===== src/rtl/apb_slave_regfile.sv =====
// APB register bank responder with a programmable number of wait states.
// Define APB_SLVERR_EN to flag out-of-range or unaligned accesses on Pslverr.
module apb_slave_regfile #(
   parameter logic [31:0] BASE_ADDR   = 32'h8000_0000,
   parameter int unsigned NUM_REGS    = 16,
   parameter int unsigned WAIT_STATES = 0
) (
   input  logic        Hclk,
   input  logic        Hresetn,
   input  logic        Psel,
   input  logic        Penable,
   input  logic        Pwrite,
   input  logic [31:0] Paddr,
   input  logic [31:0] Pwdata,
   output logic [31:0] Prdata,
   output logic        Pready,
   output logic        Pslverr
);
   localparam int unsigned IDX_W = $clog2(NUM_REGS);

   typedef enum logic [1:0] {ST_IDLE, ST_WAIT, ST_ACCESS} state_t;

   state_t           state_q;
   logic [3:0]       cnt_q;
   logic [31:0]      addr_q;
   logic [31:0]      wdata_q;
   logic             write_q;
   logic [31:0]      regs_q [NUM_REGS];
   logic [31:0]      prdata_q;
   logic             pready_q;
`ifdef APB_SLVERR_EN
   logic             slverr_q;
`endif

   logic             setup_d;
   logic             do_op_d;
   logic             op_write_d;
   logic             hit_d;
   logic [31:0]      op_addr_d;
   logic [31:0]      op_wdata_d;
   logic [31:0]      offset_d;
   logic [IDX_W-1:0] idx_d;

   // Zero-wait transfers act on the live bus at the setup edge; waited ones on the latched copy.
   always_comb begin
      setup_d = Psel & ~Penable;
      if (state_q == ST_WAIT) begin
         op_addr_d  = addr_q;
         op_write_d = write_q;
         op_wdata_d = wdata_q;
      end else begin
         op_addr_d  = Paddr;
         op_write_d = Pwrite;
         op_wdata_d = Pwdata;
      end
      offset_d = op_addr_d - BASE_ADDR;
      hit_d    = (offset_d[31:2] < 30'(NUM_REGS)) && (offset_d[1:0] == 2'b00);
      idx_d    = offset_d[IDX_W+1:2];
      do_op_d  = 1'b0;
      if (state_q == ST_WAIT) begin
         do_op_d = Psel && (cnt_q == 4'd1);
      end else if (WAIT_STATES == 0) begin
         do_op_d = setup_d;
      end
   end

   always_ff @(posedge Hclk or negedge Hresetn) begin
      if (!Hresetn) begin
         state_q  <= ST_IDLE;
         cnt_q    <= '0;
         addr_q   <= '0;
         wdata_q  <= '0;
         write_q  <= 1'b0;
         prdata_q <= '0;
         pready_q <= 1'b0;
         for (int unsigned i = 0; i < NUM_REGS; i++) begin
            regs_q[i] <= '0;
         end
`ifdef APB_SLVERR_EN
         slverr_q <= 1'b0;
`endif
      end else begin
         pready_q <= 1'b0;
`ifdef APB_SLVERR_EN
         slverr_q <= 1'b0;
`endif
         case (state_q)
            ST_WAIT: begin
               if (!Psel) begin
                  state_q <= ST_IDLE;
               end else begin
                  cnt_q <= cnt_q - 4'd1;
                  if (cnt_q == 4'd1) begin
                     state_q <= ST_ACCESS;
                  end
               end
            end
            default: begin
               state_q <= ST_IDLE;
               if (setup_d) begin
                  addr_q  <= Paddr;
                  write_q <= Pwrite;
                  wdata_q <= Pwdata;
                  if (WAIT_STATES == 0) begin
                     state_q <= ST_ACCESS;
                  end else begin
                     cnt_q   <= 4'(WAIT_STATES);
                     state_q <= ST_WAIT;
                  end
               end
            end
         endcase
         if (do_op_d) begin
            pready_q <= 1'b1;
            if (op_write_d) begin
               if (hit_d) begin
                  regs_q[idx_d] <= op_wdata_d;
               end
            end else begin
               prdata_q <= hit_d ? regs_q[idx_d] : '0;
            end
`ifdef APB_SLVERR_EN
            slverr_q <= ~hit_d;
`endif
         end
      end
   end

   assign Prdata = prdata_q;
   assign Pready = pready_q;
`ifdef APB_SLVERR_EN
   assign Pslverr = slverr_q;
`else
   assign Pslverr = 1'b0;
`endif

endmodule


===== config.mk =====
export PLATFORM = ihp-sg13g2
export DESIGN_NAME = apb_slave_regfile
export DESIGN_NICKNAME = d
export VERILOG_FILES = /design/src/rtl/apb_slave_regfile.sv
export SDC_FILE = /design/constraint.sdc
export NUM_CORES = 1
export LEC_CHECK = 0
export ABC_AREA = 1
export BUFFER_PORTS_ARGS = -buffer_cell sg13g2_buf_2
export CORE_MARGIN = 20
export CORE_UTILIZATION = 35
export CTS_CLUSTER_SIZE = 4
export DETAILED_ROUTE_END_ITERATION = 7
export HOLD_SLACK_MARGIN = 0.06
export PLACE_DENSITY = 0.55
export SYNTH_ARGS = -nofsm -noshare
export SYNTH_HDL_FRONTEND = slang
export SYNTH_SLANG_ARGS = --single-unit
export TNS_END_PERCENT = 5

===== constraint.sdc =====
create_clock -name Hclk -period 1.2 [get_ports Hclk]
set_input_delay 0 -clock Hclk [delete_from_list [all_inputs] [get_ports Hclk]]
set_output_delay 0 -clock Hclk [all_outputs]
set_load 0.005 [all_outputs]

==> out/qor.yml, run 1 <==
core_area_mm2: 0.1652
vias: 28280
die_height_um: 448.8
path_max_fanout: 8
io_pins: 103
setup_viol: 1
leakage_nw: 6373
grtUsagemetal4: 0.0009475
grt_usage: 0.09301
row_count: 107
cts_tree: "built"
crit_type: "in2reg"
fin_crit_sh: 1.019
die_area_mm2: 0.2014
overflow: 0
grt_pass1_wl_mm: 217.5
io_buffers: 101
rsz0062_at_grt: "yes"
cp.arrival_ns: 1.52
cts_max_path_buffers: 4
tns_ns: -0.02280
ys_warn_count: 1
place_worst_setup_slack_ns: -0.3757
die_w_um: 448.8
antennaDiodeCount: 0
drt-initial-drc-count: 1554
initial_utilization: 0.3541
nWellTaps: 0
ys_ff_latch: 545
syn_nets: 3831
clock-sinks: 545
clockRootBuffer: "buf_16"
crit_path_start_kind: "primary input"
vdd_ir_drop_max_v: 0.02780
p_per_area_mw_per_mm2: 806.3
drive_above_1_share: 0.2994
gp_congestion: 0.4818
grt_use_metal3: 0.1566
grt.busiest_layer: "Metal2"
dr.pass1.iters: 4
max_freq_ghz: 0.8178
synth-seq-area-share: 0.4564
fin_util: 0.4416
grt_max_degree: 17
final_common_cell: "nand2_1"
postLayoutSetupSlackWorst_ns: -0.02280
numCtsBuffers: 186
post_drt_wl_per_cell_um: 32.13
holdWs_ns: 0.1083
cts_max_level: 5
critPathCaptureType: "flop"
status: "finished with violations"
drt_wl_total_mm: 146.5
path_clk_slew_ns: 0.02
synth_ff_type: "dfrbpq_1"
nets: 4619
drv_cap: 0
via_per_inst: 6.203
drc: 0
synth_cells: 3762
postRouteAntennaNets: 0
syn_area_per_cell_um2: 15.55
violations: "fanout limit, setup timing"
fillers: 9858
antenna_found_initial: 2
tightest_slew_ns: 0.3567
grt_pass1_vias: 28880
crit_required_ns: 1.49
clk_latency_ns: 0.41
netlist_area_mm2: 0.05850
drv_fanout: 1
skew_ns: 0.01160
grt_use_metal2: 0.2203
dp.final_hpwl_mm: 108.2
min_period_ns: 1.223
final_cell_mix: "867 x nand2_1, 562 x nand2_2, 545 x dfrbpq_1"
hold_class: "in2reg"
ys_types: 20
drv_slew: 0
finalHoldViolCount: 0
relSlewSlack: 0.8578
syn_to_final_growth_pct: 24.72
critical path, cell delays in order:
cell and delay, ns:
buf_2 0.06, nor2_2 0.07, nand2_1 0.07, nor2_1 0.08
nand2_2 0.08, nor3_2 0.12, buf_8 0.14, buf_8 0.10
buf_4 0.12, buf_2 0.10, nand4_1 0.10, dlygate4sd3_1 0.42
nand2_1 0.03
per-stage QoR:
step,area (um2),total power [mW],cells
5_1_grt,72960,59.89,4559
3_5_place_dp,63210,26.92,4307
4_1_cts,72960,58.83,4559
6_report,72960,58.83,4559
3_3_place_gp,63140,26.91,4298
2_1_floorplan,58500,25.58,3762
path summary, 6_finish.rpt:
| path | depth (start not counted) | slack [ns] | startpoint | endpoint |
|---|---|---|---|---|
| worst max register to register | 9 | 0.26 | regs_q[140]$_DFFE_PN0P_ | Prdata[12]$_DFFE_PN0P_ |
| worst min register to register | 2 | 0.29 | regs_q[415]$_DFFE_PN0P_ | regs_q[415]$_DFFE_PN0P_ |
| max in group asynchronous | 6 | 0.16 | Hresetn | regs_q[314]$_DFFE_PN0P_ |
| min in group asynchronous | 2 | 0.32 | Hresetn | Prdata[21]$_DFFE_PN0P_ |
| worst min-delay path | 9 | 0.11 | Paddr[1] | Prdata[0]$_DFFE_PN0P_ |
| worst max-delay path | 13 | -0.02 | Paddr[16] | regs_q[67]$_DFFE_PN0P_ |
power by group:
| group | switching [mW] | internal, mW | total, mW |
|---|---|---|---|
| Sequential | 0.000227 | 24.6 | 24.6 |
| Clock | 8.39 | 23.5 | 31.9 |
| Combinational | 1.40 | 0.852 | 2.25 |
| Total | 9.79 | 49.0 | 58.8 |
cell families after synthesis:
logic type,Yosys count,synth area share
simple gates,2308,0.3555
buf+inv,652,0.1483
flops,545,0.4564
compound gates,256,0.03970
other cells,1,0.0001241
per-layer routing:
layer | vias up | wire length [um]
Metal1 | 14270 | -
Metal5 | - | 56
Metal2 | 13340 | 74400
Metal3 | 664 | 67790
Metal4 | 10 | 4244
final cells by class:
| class | instances | area (um2) | share of cell area |
|---|---|---|---|
| multi-input cells | 2564 | 23120 | 0.3169 |
| flip-flops and latches | 545 | 26700 | 0.3659 |
| tie cells | 1 | 7.258 | 0.00009948 |
| repair buffers | 984 | 12800 | 0.1754 |
| inverters | 268 | 1477 | 0.02024 |
| clock inverters | 2 | 12.70 | 0.0001741 |
| clock buffers | 195 | 8845 | 0.1212 |
cell usage after synthesis (31+ instances only):
cell	instances	area share
buf_8	31	0.012
nor2_1	325	0.040
buf_2	160	0.025
buf_4	57	0.014
dfrbpq_1	545	0.46
inv_1	260	0.024
o21ai_1	256	0.040
nand2_2	562	0.10
buf_16	84	0.065
nand4_1	528	0.098
nand2_1	867	0.11
buf_1	52	0.0065
flip-flops by register name (all words and copies together), names as in the netlist:
name and count:
Prdata 32, regs_q 512, Pready 1
timing repair:
| action | in CTS | in global routing |
|---|---|---|
| setup buffers | 0 | 0 |
| hold endpoints to repair | 520 | 0 |
| hold buffers | 55 | 0 |
| gates resized for setup | 0 | 4 |
| setup endpoints to repair | 0 | 7 |
No activity file was read; power rests on OpenSTA's default activity.
==> run 2: changes to the inputs <==
- BUFFER_PORTS_ARGS: -buffer_cell sg13g2_buf_2 -> not set
- DONT_BUFFER_PORTS: not set -> 1
- PLACE_DENSITY: 0.55 -> 0.54
- REMOVE_ABC_BUFFERS: not set -> 1
==> out/qor.yml, run 2 (synthesized netlist as in run 1, its figures left out) <==
status: "finished with violations"
violations: "fanout limit, setup timing"
numCtsBuffers: 186
postLayoutSetupSlackWorst_ns: -0.04177
rr_startpoint: "regs_q[229]$_DFFE_PN0P_"
path_clk_slew_ns: 0.02
cp_slowest_cell: "dlygate4sd3_1"
initial_utilization: 0.3541
grt_pass1_wl_mm: 206.8
grt_usage: 0.08798
worst-r2r-cell-count: 8
skew_ns: 0.02016
hold_depth: 5
io_buffers: 0
top_register: "regs_q"
cts_tree: "built"
largest_reg_flops: 512
rrSetupSlack_ns: 0.33
path_max_fanout: 7
clk_latency_ns: 0.40
vdd_ir_drop_max_v: 0.03740
cts_max_level: 5
clock-sinks: 545
cp.arrival_ns: 1.53
die_w_um: 448.8
rsz0062_at_grt: "no"
relSlewSlack: 0.8848
dr.pass1.iters: 5
stdcell_count: 4388
fin_crit_sh: 1.035
tns_ns: -0.2101
drv_cap: 0
overflow: 0
crit_required_ns: 1.49
dp.final_hpwl_mm: 100.3
slowest_delay_ns: 0.47
dpl.cell_count: 4061
max_freq_ghz: 0.8053
p_per_area_mw_per_mm2: 831.9
path_common_cell: "dlygate4sd3_1"
drt-initial-drc-count: 1342
vias: 26940
core_area_mm2: 0.1652
setup_viol: 7
leakage_nw: 6486
cts_max_path_buffers: 4
hold_start: "Paddr[5]"
clockRootBuffer: "buf_16"
postRouteAntennaNets: 0
grt_max_degree: 17
crit_path_start_kind: "primary input"
drv_slew: 0
final_cell_mix: "867 x nand2_1, 562 x nand2_2, 545 x dfrbpq_1"
syn_to_final_growth_pct: 19.97
antenna_found_initial: 1
drive_above_1_share: 0.2593
nWellTaps: 0
crit_type: "in2reg"
drv_fanout: 1
worst_hold_path.endpoint: "regs_q[164]$_DFFE_PN0P_"
drt_wl_total_mm: 140.4
final_common_cell: "nand2_1"
tightest_slew_ns: 0.2888
row_count: 107
grt_pass1_vias: 27540
placed_area_mm2: 0.05975
post_drt_wl_per_cell_um: 32.01
die_area_mm2: 0.2014
io_pins: 103
rr_endpoint: "Prdata[5]$_DFFE_PN0P_"
gp_congestion: 0.4866
via_per_inst: 6.140
nets: 4448
drc: 0
antennaDiodeCount: 0
final_cell_area_mm2: 0.07018
hold_class: "in2reg"
finalHoldViolCount: 0
p_total_mw: 58.38
cp_cell_sequence: "dlygate4sd3_1 -> nor2_1 -> buf_2 -> buf_1 -> dlygate4sd3_1 -> nand4_1 -> nand2_2"
critPathCaptureType: "flop"
min_period_ns: 1.242
die_height_um: 448.8
-- run 2: cell count changes in the layout (fill, tap and decap cells not counted), sizes merged --
cell / previous run / this run
buf: 1124 / 948
dlygate4sd2: 3 / 2
dlygate4sd3: 52 / 58
-- run 2: final cells by class --
type,instances,area (um2)
tie cells,1,7.258
multi-input cells,2564,23130
repair buffers,813,10010
clock inverters,2,12.70
clock buffers,195,8845
inverters,268,1477
fillers,10030,95030
flip-flops and latches,545,26700
-- run 2: stage by stage --
step / util / setup WS, ns / hold slack (ns)
2_1_floorplan: - / -7.110 / 0.06180
3_3_place_gp: 0.3615 / -0.1607 / 0.06471
3_5_place_dp: 0.3617 / -0.2742 / 0.06514
4_1_cts: 0.4210 / 0.003484 / 0.06060
5_1_grt: 0.4248 / 0.003124 / 0.07084
6_report: 0.4248 / -0.04177 / 0.09367
-- run 2: what timing repair did --
action	in CTS	in global routing
hold endpoints to repair	538	2
hold buffers	58	2
endpoints found under the setup margin	0	101
gates resized for setup	0	18
setup buffers	0	2
-- run 2: critical path: cells and delay by family --
family	cells	cell delay (ns)
simple gates	3	0.37
buf+inv	4	1.15
-- run 2: where the power goes --
part / internal [mW] / switching (mW)
registers: 24.6 / 0.000691
clock network: 23.5 / 8.30
logic: 0.590 / 1.31
total: 48.8 / 9.61
-- run 2: worst max path at each step --
stage / startpoint / to / slack, ns / depth (start not counted)
after floorplan: Paddr[2] / regs_q[224]$_DFFE_PN0P_ / -7.11 / 4
after detailed placement: Paddr[31] / regs_q[302]$_DFFE_PN0P_ / -0.27 / 14
after global routing: Paddr[3] / Prdata[22]$_DFFE_PN0P_ / 0.003 / 14
after global placement: Hresetn / Prdata[9]$_DFFE_PN0P_ / -0.16 / 6
final: Paddr[5] / regs_q[463]$_DFFE_PN0P_ / -0.04 / 7
after CTS: Paddr[2] / Prdata[9]$_DFFE_PN0P_ / 0.003 / 13
-- run 2: metal layers --
metal / part of all wire / track usage / wire length (um) / vias up
Metal1: - / - / - / 13900
Metal4: 0.027 / 0.001730 / 3733 / 2
Metal5: 0.00010 / 0 / 14 / -
Metal2: 0.49 / 0.1975 / 68240 / 12540
Metal3: 0.49 / 0.1562 / 68460 / 498
==> run 3: changes to the inputs <==
- REMOVE_ABC_BUFFERS: 1 -> not set
==> out/qor.yml, run 3 (synthesized netlist as in run 1, its figures left out) <==
row_count: 107
slowest_delay_ns: 0.43
nets: 4506
tns_ns: 0
setup_viol: 0
vdd_ir_drop_max_v: 0.05115
cts_tree: "built"
dp.final_hpwl_mm: 102.5
grt_pass1_wl_mm: 213.4
drive_above_1_share: 0.2614
placed_area_mm2: 0.06003
tightest_slew_ns: 0.2936
grt_max_degree: 17
fin_crit_sh: 0.9983
grt_usage: 0.09120
cts_max_level: 5
status: "finished with violations"
finalHoldViolCount: 0
antennaDiodeCount: 0
stdcell_count: 4446
holdWs_ns: 0.05874
cts_max_path_buffers: 4
critPathCaptureType: "flop"
final_cell_area_mm2: 0.07112
post_drt_wl_per_cell_um: 32.91
clk_latency_ns: 0.42
die_area_mm2: 0.2014
drc: 0
largest_reg_flops: 512
postRouteAntennaNets: 0
grt_pass1_vias: 27880
cp_cell_sequence: "nor2_1 -> buf_8 -> buf_8 -> dlygate4sd3_1 -> buf_8 -> dlygate4sd3_1 -> nand4_1 -> nand2_2"
dpl.cell_count: 4075
place_worst_setup_slack_ns: -0.1009
cp_slowest_cell: "dlygate4sd3_1"
nWellTaps: 0
via_per_inst: 6.271
fin_util: 0.4305
syn_to_final_growth_pct: 21.57
crit_required_ns: 1.48
dr.pass1.iters: 5
core_area_mm2: 0.1652
final_common_cell: "nand2_1"
numCtsBuffers: 186
path_max_fanout: 8
wl_metal3_mm: 66.24
overflow: 0
violations: "fanout limit"
cp.arrival_ns: 1.47
leakage_nw: 6450
hold_class: "in2reg"
drv_fanout: 1
io_buffers: 0
drv_cap: 0
final_cell_mix: "866 x nand2_1, 563 x nand2_2, 545 x dfrbpq_1"
die_w_um: 448.8
max_freq_ghz: 0.8348
die_height_um: 448.8
clockRootBuffer: "buf_16"
dr.max_layer_used: "Metal5"
initial_utilization: 0.3541
p_total_mw: 58.60
gp_congestion: 0.4768
drv_slew: 0
drt_wl_total_mm: 146.3
metal4WireLength_mm: 5.120
skew_ns: 0.01485
min_period_ns: 1.198
wl_metal2_mm: 74.70
io_pins: 103
crit_path_start_kind: "primary input"
vias: 27880
p_per_area_mw_per_mm2: 824.0
clock-sinks: 545
postLayoutSetupSlackWorst_ns: 0.002069
crit_type: "in2reg"
path_common_cell: "buf_8"
top_register: "regs_q"
relSlewSlack: 0.8829
drt-initial-drc-count: 1527
path_clk_slew_ns: 0.02
antenna_found_initial: 1
rsz0062_at_grt: "yes"
## run 3: layout make-up
type,instances,area [um2]
clock buffers,195,8845
clock inverters,2,12.70
fillers,9928,94100
inverters,268,1482
multi-input cells,2564,23130
flip-flops and latches,545,26700
tie cells,1,7.258
repair buffers,871,10940
## run 3: what timing repair did
action                                  4_1_cts  5_1_grt
gates resized for setup                       0       25
hold buffers                                 85       14
hold endpoints to repair                    532       24
endpoints found under the setup margin        0      213
setup buffers                                 0        5
## run 3: worst paths after layout
check | startpoint | endpoint | slack (ns) | cells past startpoint
worst min register to register | regs_q[434]$_DFFE_PN0P_ | regs_q[434]$_DFFE_PN0P_ | 0.29 | 2
max in group asynchronous | Hresetn | regs_q[243]$_DFFE_PN0P_ | 0.20 | 6
worst max register to register | regs_q[93]$_DFFE_PN0P_ | Prdata[29]$_DFFE_PN0P_ | 0.25 | 8
worst min-delay path | Paddr[27] | Prdata[30]$_DFFE_PN0P_ | 0.06 | 8
worst max-delay path | Paddr[2] | regs_q[380]$_DFFE_PN0P_ | 0.002 | 8
min in group asynchronous | Hresetn | regs_q[357]$_DFFE_PN0P_ | 0.13 | 3
## run 3: critical path, delay by kind of cell
family,cells,cell delay [ns]
buffers and inverters,5,1.18
AND/OR/NAND/NOR,3,0.27
## run 3: per-layer routing
metal   global-route usage  up-vias
Metal4            0.001813       16
Metal1                   -    14020
Metal3              0.1483      687
Metal2              0.2212    13160
Metal5           0.0004517        -
## run 3: report_power, final
group | switching (mW) | total, mW | internal, mW
registers | 0.000847 | 24.6 | 24.6
clock network | 8.37 | 31.9 | 23.5
logic | 1.36 | 2.04 | 0.688
